[src/rtl/uart_tx_arbiter.sv]
// Round-robin arbiter sharing one UART transmitter between NUM_PORTS byte sources.
// A packet (bytes up to and including last) keeps the grant unless its source stalls too long.
module uart_tx_arbiter #(
  parameter int          NUM_PORTS    = 4,
  parameter int unsigned LOCK_TIMEOUT = 1000000
) (
  input  logic                         clk,
  input  logic                         reset,
  input  logic [NUM_PORTS-1:0]         req_valid,
  input  logic [8*NUM_PORTS-1:0]       req_data,
  input  logic [NUM_PORTS-1:0]         req_last,
  output logic [NUM_PORTS-1:0]         req_ready,
  output logic [7:0]                   tx_data,
  output logic                         tx_ok,
  input  logic                         tx_busy,
  output logic [$clog2(NUM_PORTS)-1:0] grant_id,
  output logic                         locked
);

  localparam int              IDW       = $clog2(NUM_PORTS);
  localparam logic [IDW-1:0]  LAST_PORT = IDW'(NUM_PORTS - 1);
  localparam logic [31:0]     TO_LAST   = (LOCK_TIMEOUT > 0) ? 32'(LOCK_TIMEOUT - 1) : 32'd0;

  typedef enum logic [1:0] {
    IDLE,
    ISSUE,
    WAIT_BUSY,
    WAIT_DONE
  } state_t;

  state_t         state;
  logic [IDW-1:0] rr_ptr;
  logic [31:0]    idle_cnt;

  logic [IDW:0]   rr_result;
  logic           win_found;
  logic [IDW-1:0] win_id;
  logic [7:0]     win_byte;
  logic           win_last;
  logic           accept;
  logic           stall;

  // Returns {found, id}: first valid port after ptr, wrapping; reverse scan so the nearest wins.
  function automatic logic [IDW:0] rr_pick(input logic [NUM_PORTS-1:0] valid,
                                           input logic [IDW-1:0]       ptr);
    logic [IDW:0]   res;
    logic [IDW-1:0] idx;
    res = '0;
    for (int k = NUM_PORTS; k >= 1; k--) begin
      idx = IDW'((int'(ptr) + k) % NUM_PORTS);
      if (valid[idx]) res = {1'b1, idx};
    end
    return res;
  endfunction

  // Saturating so a never-expiring lock cannot wrap the counter.
  function automatic logic [31:0] sat_inc(input logic [31:0] value);
    return (value == 32'hFFFF_FFFF) ? value : value + 32'd1;
  endfunction

  always_comb begin
    rr_result = rr_pick(req_valid, rr_ptr);
    if (locked) begin
      win_found = req_valid[grant_id];
      win_id    = grant_id;
    end else begin
      win_found = rr_result[IDW];
      win_id    = rr_result[IDW-1:0];
    end
    win_byte = '0;
    win_last = 1'b0;
    for (int i = 0; i < NUM_PORTS; i++) begin
      if (win_id == IDW'(i)) begin
        win_byte = req_data[8*i +: 8];
        win_last = req_last[i];
      end
    end
  end

  assign accept = (state == IDLE) && win_found && !reset;
  assign stall  = (state == IDLE) && locked && !req_valid[grant_id];

  always_comb begin
    req_ready = '0;
    if (accept) req_ready[win_id] = 1'b1;
  end

  // The start strobe must react to tx_busy in the same cycle to keep the one-cycle latency.
  assign tx_ok = (state == ISSUE) && !tx_busy && !reset;

  always_ff @(posedge clk) begin
    if (reset) begin
      state    <= IDLE;
      tx_data  <= '0;
      grant_id <= '0;
      locked   <= 1'b0;
      rr_ptr   <= LAST_PORT;
      idle_cnt <= '0;
    end else begin
      if (!locked) idle_cnt <= '0;
      case (state)
        IDLE: begin
          if (accept) begin
            tx_data  <= win_byte;
            grant_id <= win_id;
            rr_ptr   <= win_id;
            locked   <= !win_last;
            idle_cnt <= '0;
            state    <= ISSUE;
          end else if (stall) begin
            if (LOCK_TIMEOUT != 0 && idle_cnt == TO_LAST) begin
              locked   <= 1'b0;
              idle_cnt <= '0;
            end else begin
              idle_cnt <= sat_inc(idle_cnt);
            end
          end
        end
        ISSUE: begin
          if (!tx_busy) state <= WAIT_BUSY;
        end
        WAIT_BUSY: begin
          if (tx_busy) state <= WAIT_DONE;
        end
        WAIT_DONE: begin
          if (!tx_busy) state <= IDLE;
        end
        default: state <= IDLE;
      endcase
    end
  end

endmodule
[config.mk]
export PLATFORM = asap7
export DESIGN_NAME = uart_tx_arbiter
export DESIGN_NICKNAME = d
export VERILOG_FILES = /design/src/rtl/uart_tx_arbiter.sv
export SDC_FILE = /design/constraint.sdc
export NUM_CORES = 1
export LEC_CHECK = 0
export BUFFER_PORTS_ARGS = -buffer_cell BUFx2_ASAP7_75t_R
export CORE_MARGIN = 1
export CORE_UTILIZATION = 45
export CORNER = TC
export DETAILED_ROUTE_END_ITERATION = 16
export MAX_ROUTING_LAYER = M5
export PLACE_DENSITY = 0.69
export SLEW_MARGIN = 20
export SYNTH_ARGS = -nofsm -noshare
export SYNTH_HDL_FRONTEND = slang
export SYNTH_SLANG_ARGS = --single-unit
export TNS_END_PERCENT = 5
[constraint.sdc]
# times in ps, capacitances in fF
create_clock -name clk -period 500 [get_ports clk]
set_clock_uncertainty 5 [all_clocks]
set_input_delay 50 -clock clk [delete_from_list [all_inputs] [get_ports clk]]
set_output_delay 50 -clock clk [all_outputs]
set_load 2 [all_outputs]
==> results of run 1 <==
==> where the power goes <==
group          internal, mW  total, mW  switching (mW)  leakage, nW
Clock                0.0316     0.0708          0.0392         1.21
Sequential            0.141      0.156          0.0152         10.4
Combinational        0.0974      0.212           0.115         34.6
Total                 0.270      0.439           0.169         46.2
==> sequential cells by signal, summed over array words and instances (netlist names) <==
name / count
state: 2
rr_ptr: 2
locked: 1
tx_data: 8
grant_id: 2
idle_cnt: 32
==> worst max-delay path, delay by kind of cell (launching register included) <==
kind / cells / cell delay (ps)
DFF: 1 / 95
and+or+nand+nor: 2 / 73
AOI/OAI and AO/OA: 1 / 40
buffers and inverters: 4 / 118
==> Yosys cell counts <==
library cell          count
DFFHQNx1_ASAP7_75t_R     47
AO21x1_ASAP7_75t_R       44
INVx1_ASAP7_75t_R        41
AND3x1_ASAP7_75t_R       35
NOR2x1_ASAP7_75t_R       23
BUFx2_ASAP7_75t_R        22
OR3x1_ASAP7_75t_R        22
AND4x1_ASAP7_75t_R       18
OR4x1_ASAP7_75t_R        16
AND2x2_ASAP7_75t_R       15
OA21x2_ASAP7_75t_R       14
NAND2x1_ASAP7_75t_R      13
OR2x2_ASAP7_75t_R        12
OA211x2_ASAP7_75t_R      11
AO222x2_ASAP7_75t_R       8
OAI21x1_ASAP7_75t_R       7
OR5x1_ASAP7_75t_R         7
AND5x1_ASAP7_75t_R        5
AOI211x1_ASAP7_75t_R      5
AOI21x1_ASAP7_75t_R       5
NAND3x1_ASAP7_75t_R       5
XNOR2x2_ASAP7_75t_R       5
AO211x2_ASAP7_75t_R       4
AO221x1_ASAP7_75t_R       4
BUFx6f_ASAP7_75t_R        4
AO32x1_ASAP7_75t_R        3
NOR3x1_ASAP7_75t_R        3
OR4x2_ASAP7_75t_R         2
AND5x2_ASAP7_75t_R        1
AO21x2_ASAP7_75t_R        1
AO22x1_ASAP7_75t_R        1
AOI221x1_ASAP7_75t_R      1
AOI22x1_ASAP7_75t_R       1
INVx2_ASAP7_75t_R         1
OA31x2_ASAP7_75t_R        1
OAI22x1_ASAP7_75t_R       1
==> per-stage QoR <==
step	power, mW	area, sq um	std cells
global placement	0.370	53.5	521
CTS	0.439	54.5	529
floorplan	0.340	48.8	408
global route	0.456	54.5	529
finish	0.439	54.5	529
detailed placement	0.371	53.5	521
==> layout make-up <==
type                    instances  area, sq um  share of cell area (%)
clock buffers                   6        0.802                    1.47
clock inverters                 2        0.146                   0.267
inverters                      42         1.85                    3.40
multi-input cells             293         31.1                    57.1
flip-flops and latches         47         13.7                    25.1
well taps                      76         2.22                    4.06
repair buffers                 63         4.67                    8.56
==> cells by family after synthesis <==
logic type | Yosys count | share of synthesized area (%)
AO/OA/AOI/OAI | 111 | 26.8
XOR/XNOR | 5 | 1.64
buffers and inverters | 68 | 8.28
flip-flops | 47 | 28.1
AND/OR/NAND/NOR | 177 | 35.2
==> final timing paths <==
check	to	slack [ps]	depth (start not counted)
max	req_ready[3]	52	7
min	locked	13	3
max reg2reg	idle_cnt[31]	89	6
min reg2reg	idle_cnt[1]	64	1
==> repair_timing <==
action	CTS	global route
gates resized for setup	1	1
setup endpoints to repair	2	2
setup buffers	0	0
==> layer usage <==
metal  share of wire (%)  track usage (%)
M7                     0                -
M6                     0                -
M5                   6.1             3.05
M4                   7.8             2.76
M3                    47             17.7
M2                    39             20.7
==> results, run 1 <==
- The run finished with clean final reports.
- The worst setup path is captured at an output pin.
- The clock insertion delay at the later pin of the skew report is 62 ps.
- The setup TNS after final layout is 0 ps.
- Leaving out fill and tap cells, the most frequent cell in the layout is BUFx2_ASAP7_75t_R.
- For this run, design rule violations remaining after detail routing come to 0.
- The number of vias in the routed layout is 4076.
- The total die area is 154 sq um.
- The root buffer cell is BUFx2_ASAP7_75t_R.
- The total count of hold-check failures in the final report is 0.
- In this run, distinct cell masters in the synthesized netlist total 36.
- The launch instance of the worst register-to-register path is idle_cnt[3].
- The total wirelength of the detailed-routed design is 1130 um.
- In this run the worst path has a maximum fanout of 22.
- The longest clock path from root to sink contains 2 buffers.
- At the pin with the least slew margin, the transition time is 125 ps.
- By area the synthesized netlist is led by DFFHQNx1_ASAP7_75t_R, AO21x1_ASAP7_75t_R, AND3x1_ASAP7_75t_R.
- The number of global-route vias before repair came to 3820.
- The final max-slew violation count is 0.
- The count of pins on the block boundary is 59.
- The number of DRC markers in iteration 0 is 130.
- The H-tree was split into 2 levels.
- Setup slack on the critical path of the routed design comes to 51.6 ps.
- Sequential cells were found to cover 28.1% of the synthesized design area.
- The number of antenna cells inserted is 0.
- In this run the remaining antenna-violating nets after routing total 0.
- The utilization after layout is 51.3%.
- The layout has 592 filler cells.
- In this run the worst setup path begins at locked.
- TritonCTS built the clock tree.
- The number of nets handed over by synthesis was 451.
- The weighted congestion at the end of routability-driven global placement is 0.644.
- In this run the biggest area consumer among cell types represents 28.1% of the synthesized area.
- The number of detailed-routing iterations run before antenna repair is 4.
- VDD sags by at most 3.77 mV.
- The HPWL after detailed placement is 838 um.
- The first global-routing pass estimated 1780 um of wire.
- Compared with the post-synthesis result, the final layout area differs by 11.8%.
- The peak clock frequency supported by timing is 2230 MHz.
- The hold buffer count at CTS is 0.
- After layout, the minimum clock period comes to 448 ps.
- The core region is 106 sq um.
- Measured along the x axis, the die boundary spans 12.4 um.
- In the detailed route, the total length drawn on M4 is 88 um.
- The count of mapped cells out of synthesis is 408.
- The synthesized netlist occupies a cell area of 48.8 sq um.
- The detailed-route vias per instance is 7.71.
- For this run, the slowest stage of the critical path takes 95 ps.
- The critical path data arrival time is 393 ps.
- The clock-pin slew of the registers on the worst-case setup and hold paths is 45 ps.
- The library cells used most frequently in the layout, excluding fill and tap cells, are BUFx2_ASAP7_75t_R, DFFHQNx1_ASAP7_75t_R, AO21x1_ASAP7_75t_R, INVx1_ASAP7_75t_R, AND3x1_ASAP7_75t_R.
- The static leakage power is 46.2 nW.
- After the last flow step, the layout net total stands at 495.
- Buffers inserted during clock tree synthesis total 5.
- The post-route fraction of the period consumed by the critical path is 89.7%.
- The start point of the worst min-delay path is req_last[2].
- Across the run, the number of max-cap violations was 0.
- The final hold slack is 12.8 ps.
- The post-placement worst setup slack is 74.8 ps.
- The class of the most critical hold timing path is input pin to flip-flop.
- Global routing finished with a remaining overflow of 0.
- The total of endpoints with negative setup slack in the final report is 0.
- The required time at the endpoint of the critical path is 445 ps.
- The type of element launching the critical path is a flip-flop.
- The count of port buffers added during placement is 58.
- The class of the most critical setup path is flip-flop to output pin.
- The count of standard-cell rows is 38.
- In this run the power density over the cells is 8050 nW/um^2.
- A synthesized cell averages 0.120 sq um.
- The signal on the critical path passes through INVx2, AO221x1, BUFx3, NAND2x2, INVx1, AND3x1, BUFx2.
- After detailed routing, the wire length on M2 is 435 um.
- The number of synthesis warnings is 1.
- The library cell occupying the most area in the post-synthesis netlist is DFFHQNx1_ASAP7_75t_R.
- The total routing usage reported by global routing is 11.8%.
- Of the cells placed in the final design, the portion with a size suffix greater than 1 is 32.7%.
- Once the floorplan was initialized, standard cells occupied 45.8% of the core.
- The synthesized design contains 47 register bits.
- In this run the tightest slew margin relative to its limit is 60.8%.
- Setup repair after global routing left no endpoint under its margin.
- CTS saw 47 sinks.
- The slowest stage of the critical path belongs to the cell DFFHQNx1_ASAP7_75t_R.
- After detailed routing, the average wire length per cell comes to 2.13 um.
- Entering global routing, the biggest net connects 23 pins.
- The routed design uses 532 um of M3 wire.
- The vertical extent of the die is 12.4 um.
Note: power is estimated with default switching activity, not from simulation.
==> run 2: changes to the inputs <==
CELL_PAD_IN_SITES_DETAIL_PLACEMENT = 1   (was not set)
CELL_PAD_IN_SITES_GLOBAL_PLACEMENT = 1   (was not set)
PLACE_DENSITY = not set   (was 0.69)
PLACE_DENSITY_LB_ADDON = 0.1   (was not set)
SLEW_MARGIN = 5   (was 20)
==> results, run 2 (synthesized netlist as in run 1, its figures left out) <==
- The run finished with clean final reports.
- The floorplan step defined a die boundary enclosing 154 sq um.
- After clock tree synthesis, the flow added hold-fix buffers numbering 0.
- Once the floorplan was initialized, standard cells occupied 45.8% of the core.
- The first global-routing pass estimated 1880 um of wire.
- The number of global-route vias before repair is 3890.
- The M4 routed wirelength is 88 um.
- The routed design has 1190 um of wire.
- The worst relative slew slack is 51.4%.
- The library cell used most frequently in the layout, excluding fill and tap cells, is BUFx2_ASAP7_75t_R.
- OpenSTA, run right after detailed placement, puts the worst setup slack at 112 ps.
- The total power after layout is 0.439 mW.
- The layout overhead on the synthesized area is 11.6%.
- The kind of end point of the critical path is an output pin.
- By startpoint and endpoint, the worst setup path is classified as flip-flop to output pin.
- Data arrives at the worst endpoint at 389 ps.
- The number of DRC violations after detailed routing is 0.
- After detailed routing, the M3 layer carries 554 um of wire.
- Net switching is 37.7% of the power.
- The switching power summed over all nets is 0.166 mW.
- In the final layout, flip-flops and latches occupy 13.7 sq um.
- The final hold slack is 13.0 ps.
- The count of instances resized after the clock tree is built is 0.
- The share of power burned in the clock network is 16.4%.
- Derived from the worst setup path, the maximum achievable clock frequency is 2250 MHz.
- Clock-pin slew was measured on the worst setup and hold paths at 46 ps.
- Cells with a size suffix above 1 make up 32.2% of the layout.
- The number of clock buffers inserted by TritonCTS is 5.
- Routability-driven placement finished with a final weighted congestion of 0.598.
- Setup repair after global routing left no endpoint under its margin.
- The total of max-cap violations is 0.
- The tree is rooted in a BUFx2_ASAP7_75t_R.
- The clock period minus final worst setup slack is 444 ps.
- In the final layout, the registers with the most flip-flops are idle_cnt (32), tx_data (8).
- For this block, wires on M2 add up to 517 um.
- In the layout the commonest cells are BUFx2_ASAP7_75t_R, DFFHQNx1_ASAP7_75t_R, AO21x1_ASAP7_75t_R, INVx1_ASAP7_75t_R, AND3x1_ASAP7_75t_R.
- The clock reaches the later pin of the worst-skew pair after 59 ps.
- At the end of the flow, the number of nets in the layout was 495.
- The final-layout fill cell count is 784.
- The class of the most critical hold timing path is input pin to flip-flop.
- The count of standard-cell rows is 38.
- 0 antenna diodes ended up in the layout.
- The area of the core is 106 sq um.
- The count of pins on the block boundary is 59.
- The sequential share of power is 35.1%.
- Global routing finished with a remaining overflow of 0.
- The total count of hold-check failures in the final report is 0.
- The level count of the clock H-tree is 2.
- The final max-slew violation count is 0.
- The register with the most flip-flops in the final layout is idle_cnt.
- The number of buffers inserted to repair setup after CTS is 0.
- The number of clock sinks is 47.
- Of all nets on the critical path, the largest fanout is 22.
- Counting along the longest clock path gives a buffer depth of 2.
- The final critical path takes up 88.8% of the cycle.
- The number of detailed-routing iterations run before antenna repair is 4.
- The detail route stage leaves a number of antenna-violating nets equal to 0.
- The static leakage power is 46.2 nW.
- In the final timing run, aggregate negative setup slack is 0 ps.
- The total of endpoints with negative setup slack in the final report is 0.
- The number of vias in the routed layout is 3986.
- Combinational cells account for 48.4% of the total power.
- The HPWL after detailed placement is 894 um.
- The post-layout worst setup margin is 56.1 ps.
- TritonCTS built the clock tree.
- The register with the most flip-flops in the layout has 32 of them.
- After the first detailed-routing iteration, the DRC count stood at 84.
- The actual transition at the worst max-transition pin is 156 ps.
- During placement, the flow inserted port buffers numbering 58.
- Entering global routing, the biggest net connects 23 pins.
- The internal power component is 0.274 mW.
- After detailed routing, the average wire length per cell comes to 2.24 um.
- Power spread over the standard cell area amounts to 8070 nW/um^2.
- The total routing usage reported by global routing is 12.4%.
- Across the VDD grid, the largest voltage drop is 2.00 mV.
- The total area of multi-input combinational cells is 31.0 sq um.
- In this run the horizontal extent of the chip is 12.4 um.
- The type of element launching the critical path is a flip-flop.
- The floorplan step set the die height to 12.4 um.
- After detailed routing, the number of vias per cell comes to 7.53.
- Data on the critical path is required at its endpoint by 445 ps.
[run 2: cell count changes in the layout (fill, tap and decap cells not counted), sizes merged]
| cell | change |
|---|---|
| BUF | +2 |
| INV | -2 |
[run 2: critical path, cell delays in order, from the launching register on]
cell and delay (ps):
DFFHQNx1_ASAP7_75t_R 85, OR2x2_ASAP7_75t_R 36, OA21x2_ASAP7_75t_R 24, AO221x1_ASAP7_75t_R 33, NAND2x1_ASAP7_75t_R 75, INVx1_ASAP7_75t_R 30
AND3x1_ASAP7_75t_R 24, BUFx2_ASAP7_75t_R 22
[run 2: through the flow]
step | instance area (sq um) | std cells | util, %
floorplan | 48.8 | 408 | -
global placement | 53.5 | 521 | 50.3
detailed placement | 53.5 | 521 | 50.3
CTS | 54.4 | 529 | 51.2
global route | 54.4 | 529 | 51.2
finish | 54.4 | 529 | 51.2
[run 2: metal layers]
| layer | part of all wire, % | vias to the layer above | track usage [%] |
|---|---|---|---|
| M6 | 0 | 0 | - |
| M4 | 7.4 | 32 | 2.16 |
| M1 | - | 1594 | - |
| M7 | 0 | - | - |
| M3 | 47 | 198 | 18.9 |
| M2 | 44 | 2162 | 23.1 |
| M5 | 2.0 | 0 | 2.01 |
[run 2: final timing paths]
kind                     from           end  slack [ps]  cells after the start
setup / recovery    rr_ptr[1]  req_ready[3]          56                      7
hold / removal    req_last[2]        locked          13                      3
setup reg to reg  idle_cnt[3]  idle_cnt[31]         102                      6
hold reg to reg   idle_cnt[1]   idle_cnt[1]          66                      1
[run 2: power groups by stage]
stage               clock [mW]  sequential [mW]  combinational [mW]
floorplan                    0            0.155               0.185
global placement             0            0.160               0.212
detailed placement           0            0.160               0.214
CTS                     0.0733            0.154               0.214
global route            0.0762            0.155               0.225
finish                  0.0723            0.154               0.213
[run 2: cell type report]
| type | count | share of cell area [%] |
|---|---|---|
| multi-input cells | 293 | 57.0 |
| clock buffers | 8 | 1.79 |
| inverters | 42 | 3.40 |
| repair buffers | 63 | 8.57 |
| flip-flops and latches | 47 | 25.2 |
| well taps | 76 | 4.07 |
==> run 3: changes to the inputs <==
BUFFER_PORTS_ARGS = -buffer_cell BUFx3_ASAP7_75t_R   (was -buffer_cell BUFx2_ASAP7_75t_R)
CTS_CLUSTER_SIZE = 12   (was not set)
clock period = 450 ps   (was 500 ps; I/O delays follow)
==> results, run 3 (synthesized netlist as in run 1, its figures left out) <==
- At the end of the flow, the number of nets in the layout was 497.
- The tightest min-delay check is of the input pin to flip-flop type.
- The number of antenna cells inserted is 0.
- The global-route M3 utilization is 19.3%.
- The number of clock sinks is 47.
- The share of total power dissipated in the clock network is 11.5%.
- Setup violations remaining at the end of the flow were counted as 0.
- The required time at the endpoint of the critical path is 400 ps.
- The M4 routing resource usage after global routing is 3.71%.
- The analysis attributes to net switching a power of 0.184 mW.
- The number of cells after detailed placement is 523.
- Detailed routing placed a total of 550 um of wire on M3.
- The die covers 154 sq um.
- Counting cells, the worst reg-to-reg path comes to 6.
- The post-route non-filler standard cell count is 530.
- The worst setup path is captured at an output pin.
- The M4 routed wirelength is 116 um.
- The worst reg-to-reg setup slack is 53 ps.
- For this configuration, the core starts out at a cell density of 45.8%.
- The detailed-route vias per instance is 7.59.
- The total of max-cap violations is 0.
- For this design, the CTS-stage hold fixing added 0 buffers.
- Across every metal layer, demand over resource in global routing totals 12.5%.
- The switching power share of the total is 38.8%.
- In this run the worst path has a maximum fanout of 22.
- Before antenna repair, the detailed router went through 4 iterations.
- Entering global routing, the biggest net connects 23 pins.
- The post-route fraction of the period consumed by the critical path is 89.4%.
- The level count of the clock H-tree is 2.
- Derived from the worst setup path, the maximum achievable clock frequency is 2490 MHz.
- The worst relative slew slack is 61.7%.
- TritonCTS built the clock tree.
- The source of the critical timing path is rr_ptr[1].
- The worst-case IR drop observed on VDD is 2.70 mV.
- The setup TNS after final layout is 0 ps.
- The number of global-route vias before repair was 3922.
- The total congestion overflow after global routing is 0.
- In this run, CTS created clock tree buffers numbering 5.
- In the routed design, unresolved DRC markers number 0.
- Walking the worst path, the cells encountered are OR2x2, OA21x2, AO221x1, NAND2x1, BUFx3, INVx1, AND3x1, BUFx3.
- The final max-slew violation count is 0.
- The launch instance of the worst register-to-register path is idle_cnt[3].
- Routability-driven placement finished with a final weighted congestion of 0.642.
- The power density over the cells is 8600 nW/um^2.
- From synthesis to final layout, the design area changed by 12.8%.
- The register with the most flip-flops in the layout has 32 of them.
- After the first detailed-routing iteration, the DRC count stood at 92.
- The count of standard-cell rows is 38.
- M2 is the most crowded layer.
- The post-detailed-route wirelength per cell is 2.21 um.
- The largest registers in the layout are idle_cnt (32), tx_data (8).
- Leaving out fill and tap cells, the most frequent cells in the layout are BUFx3_ASAP7_75t_R, DFFHQNx1_ASAP7_75t_R, AO21x1_ASAP7_75t_R, INVx1_ASAP7_75t_R, AND3x1_ASAP7_75t_R.
- In this run the standard cell core region covers 106 sq um.
- Gates resized during post-CTS repair numbered 0.
- The count of port buffers added during placement is 58.
- The library cell appearing most often on the critical path is BUFx3_ASAP7_75t_R.
- The critical path data arrival time is 352 ps.
- Of the cells placed in the final design, the portion with a size suffix greater than 1 is 32.4%.
- The sequential share of power is 36.2%.
- The width of the die is 12.4 um.
- The count of nets left with antenna violations once routing finished came out at 0.
- The total wirelength of the detailed-routed design is 1170 um.
- The class of the most critical setup path is flip-flop to output pin.
- The internal power component is 0.289 mW.
- The largest single stage delay on the critical path is 85 ps.
- The number of vias in the routed layout is 4023.
- The clock-pin slew of the registers on the worst-case setup and hold paths is 43 ps.
- The worst register-to-register path ends at idle_cnt[23].
- The critical path ends at req_ready[2].
- The detailed router put a total of 483 um of wire on M2.
- Summed over all cells, the static leakage comes to 48.0 nW.
- Global routing used 21.5% of the available M2 tracks.
- No sink is reached through more buffers than the 2 on the longest clock path.
- Subtracting the final worst setup slack from the clock period gives 402 ps.
- The die is 12.4 um tall.
- Setup repair after global routing left no endpoint under its margin.
- The root buffer cell is BUFx2_ASAP7_75t_R.
- The first global-routing pass estimated 1880 um of wire.
- For this design, the slowest cell found on the critical path is DFFHQNx1_ASAP7_75t_R.
- The count of pins on the block boundary is 59.
- Combinational logic is responsible for 52.3% of the overall power.
- The clock insertion delay at the later pin of the skew report is 58 ps.
- The flow ran to the end, and the final reports show no timing, DRC or antenna violations.
- The total count of hold-check failures in the final report is 0.
- The number of buffers inserted to repair setup after CTS is 0.
- Ranked by flip-flop count, first place goes to idle_cnt.
- The type of element launching the critical path is a flip-flop.
- At the pin with the least slew margin, the transition time is 122 ps.
- The HPWL after detailed placement is 906 um.
- The most common cell after layout, fill and taps aside is BUFx3_ASAP7_75t_R.
run 3: worst min path at each step:
stage | from | to | depth (start not counted)
6_report | req_last[2] | locked | 3
5_1_grt | req_last[2] | locked | 3
4_1_cts | req_last[2] | locked | 3
3_5_place_dp | idle_cnt[1] | idle_cnt[1] | 1
3_3_place_gp | idle_cnt[1] | idle_cnt[1] | 1
2_1_floorplan | idle_cnt[1] | idle_cnt[1] | 1
run 3: worst max-delay path: cells and delay by family, from the launching register on:
| family | cells | cell delay (ps) |
|---|---|---|
| AO/OA/AOI/OAI | 2 | 57 |
| AND/OR/NAND/NOR | 3 | 72 |
| flip-flops | 1 | 85 |
| buffers and inverters | 3 | 77 |
run 3: layout make-up:
class	instances	area (sq um)
fill	789	51.4
clock buffer	6	0.437
tap	76	2.22
multi-input combinational	293	31.0
timing repair buffer	65	5.69
clock inverter	1	0.0729
sequential	47	13.7
inverter	42	1.85
run 3: power by group through the flow:
stage                     registers [mW]  logic [mW]  clock network (mW)
after floorplan                    0.172       0.205                   0
after global placement             0.177       0.247                   0
after detailed placement           0.177       0.248                   0
after CTS                          0.171       0.249              0.0554
after global routing               0.172       0.261              0.0590
final                              0.171       0.248              0.0542
run 3: stage by stage:
stage	hold WS, ps	setup slack [ps]	cell area [sq um]	util, %	total power [mW]
after global placement	66.3	68.2	54.5	51.2	0.424
final	8.75	47.8	55.0	51.7	0.473
after detailed placement	64.9	62.0	54.5	51.2	0.426
after CTS	8.07	46.7	55.0	51.7	0.476
after global routing	5.63	30.5	55.0	51.7	0.492
after floorplan	60.1	103	48.8	-	0.378
run 3: metal layers:
metal,vias up,part of all wire (%)
M7,-,0
M6,0,0
M5,0,1.8
M4,20,9.9
M3,217,47
M2,2189,41
M1,1597,-
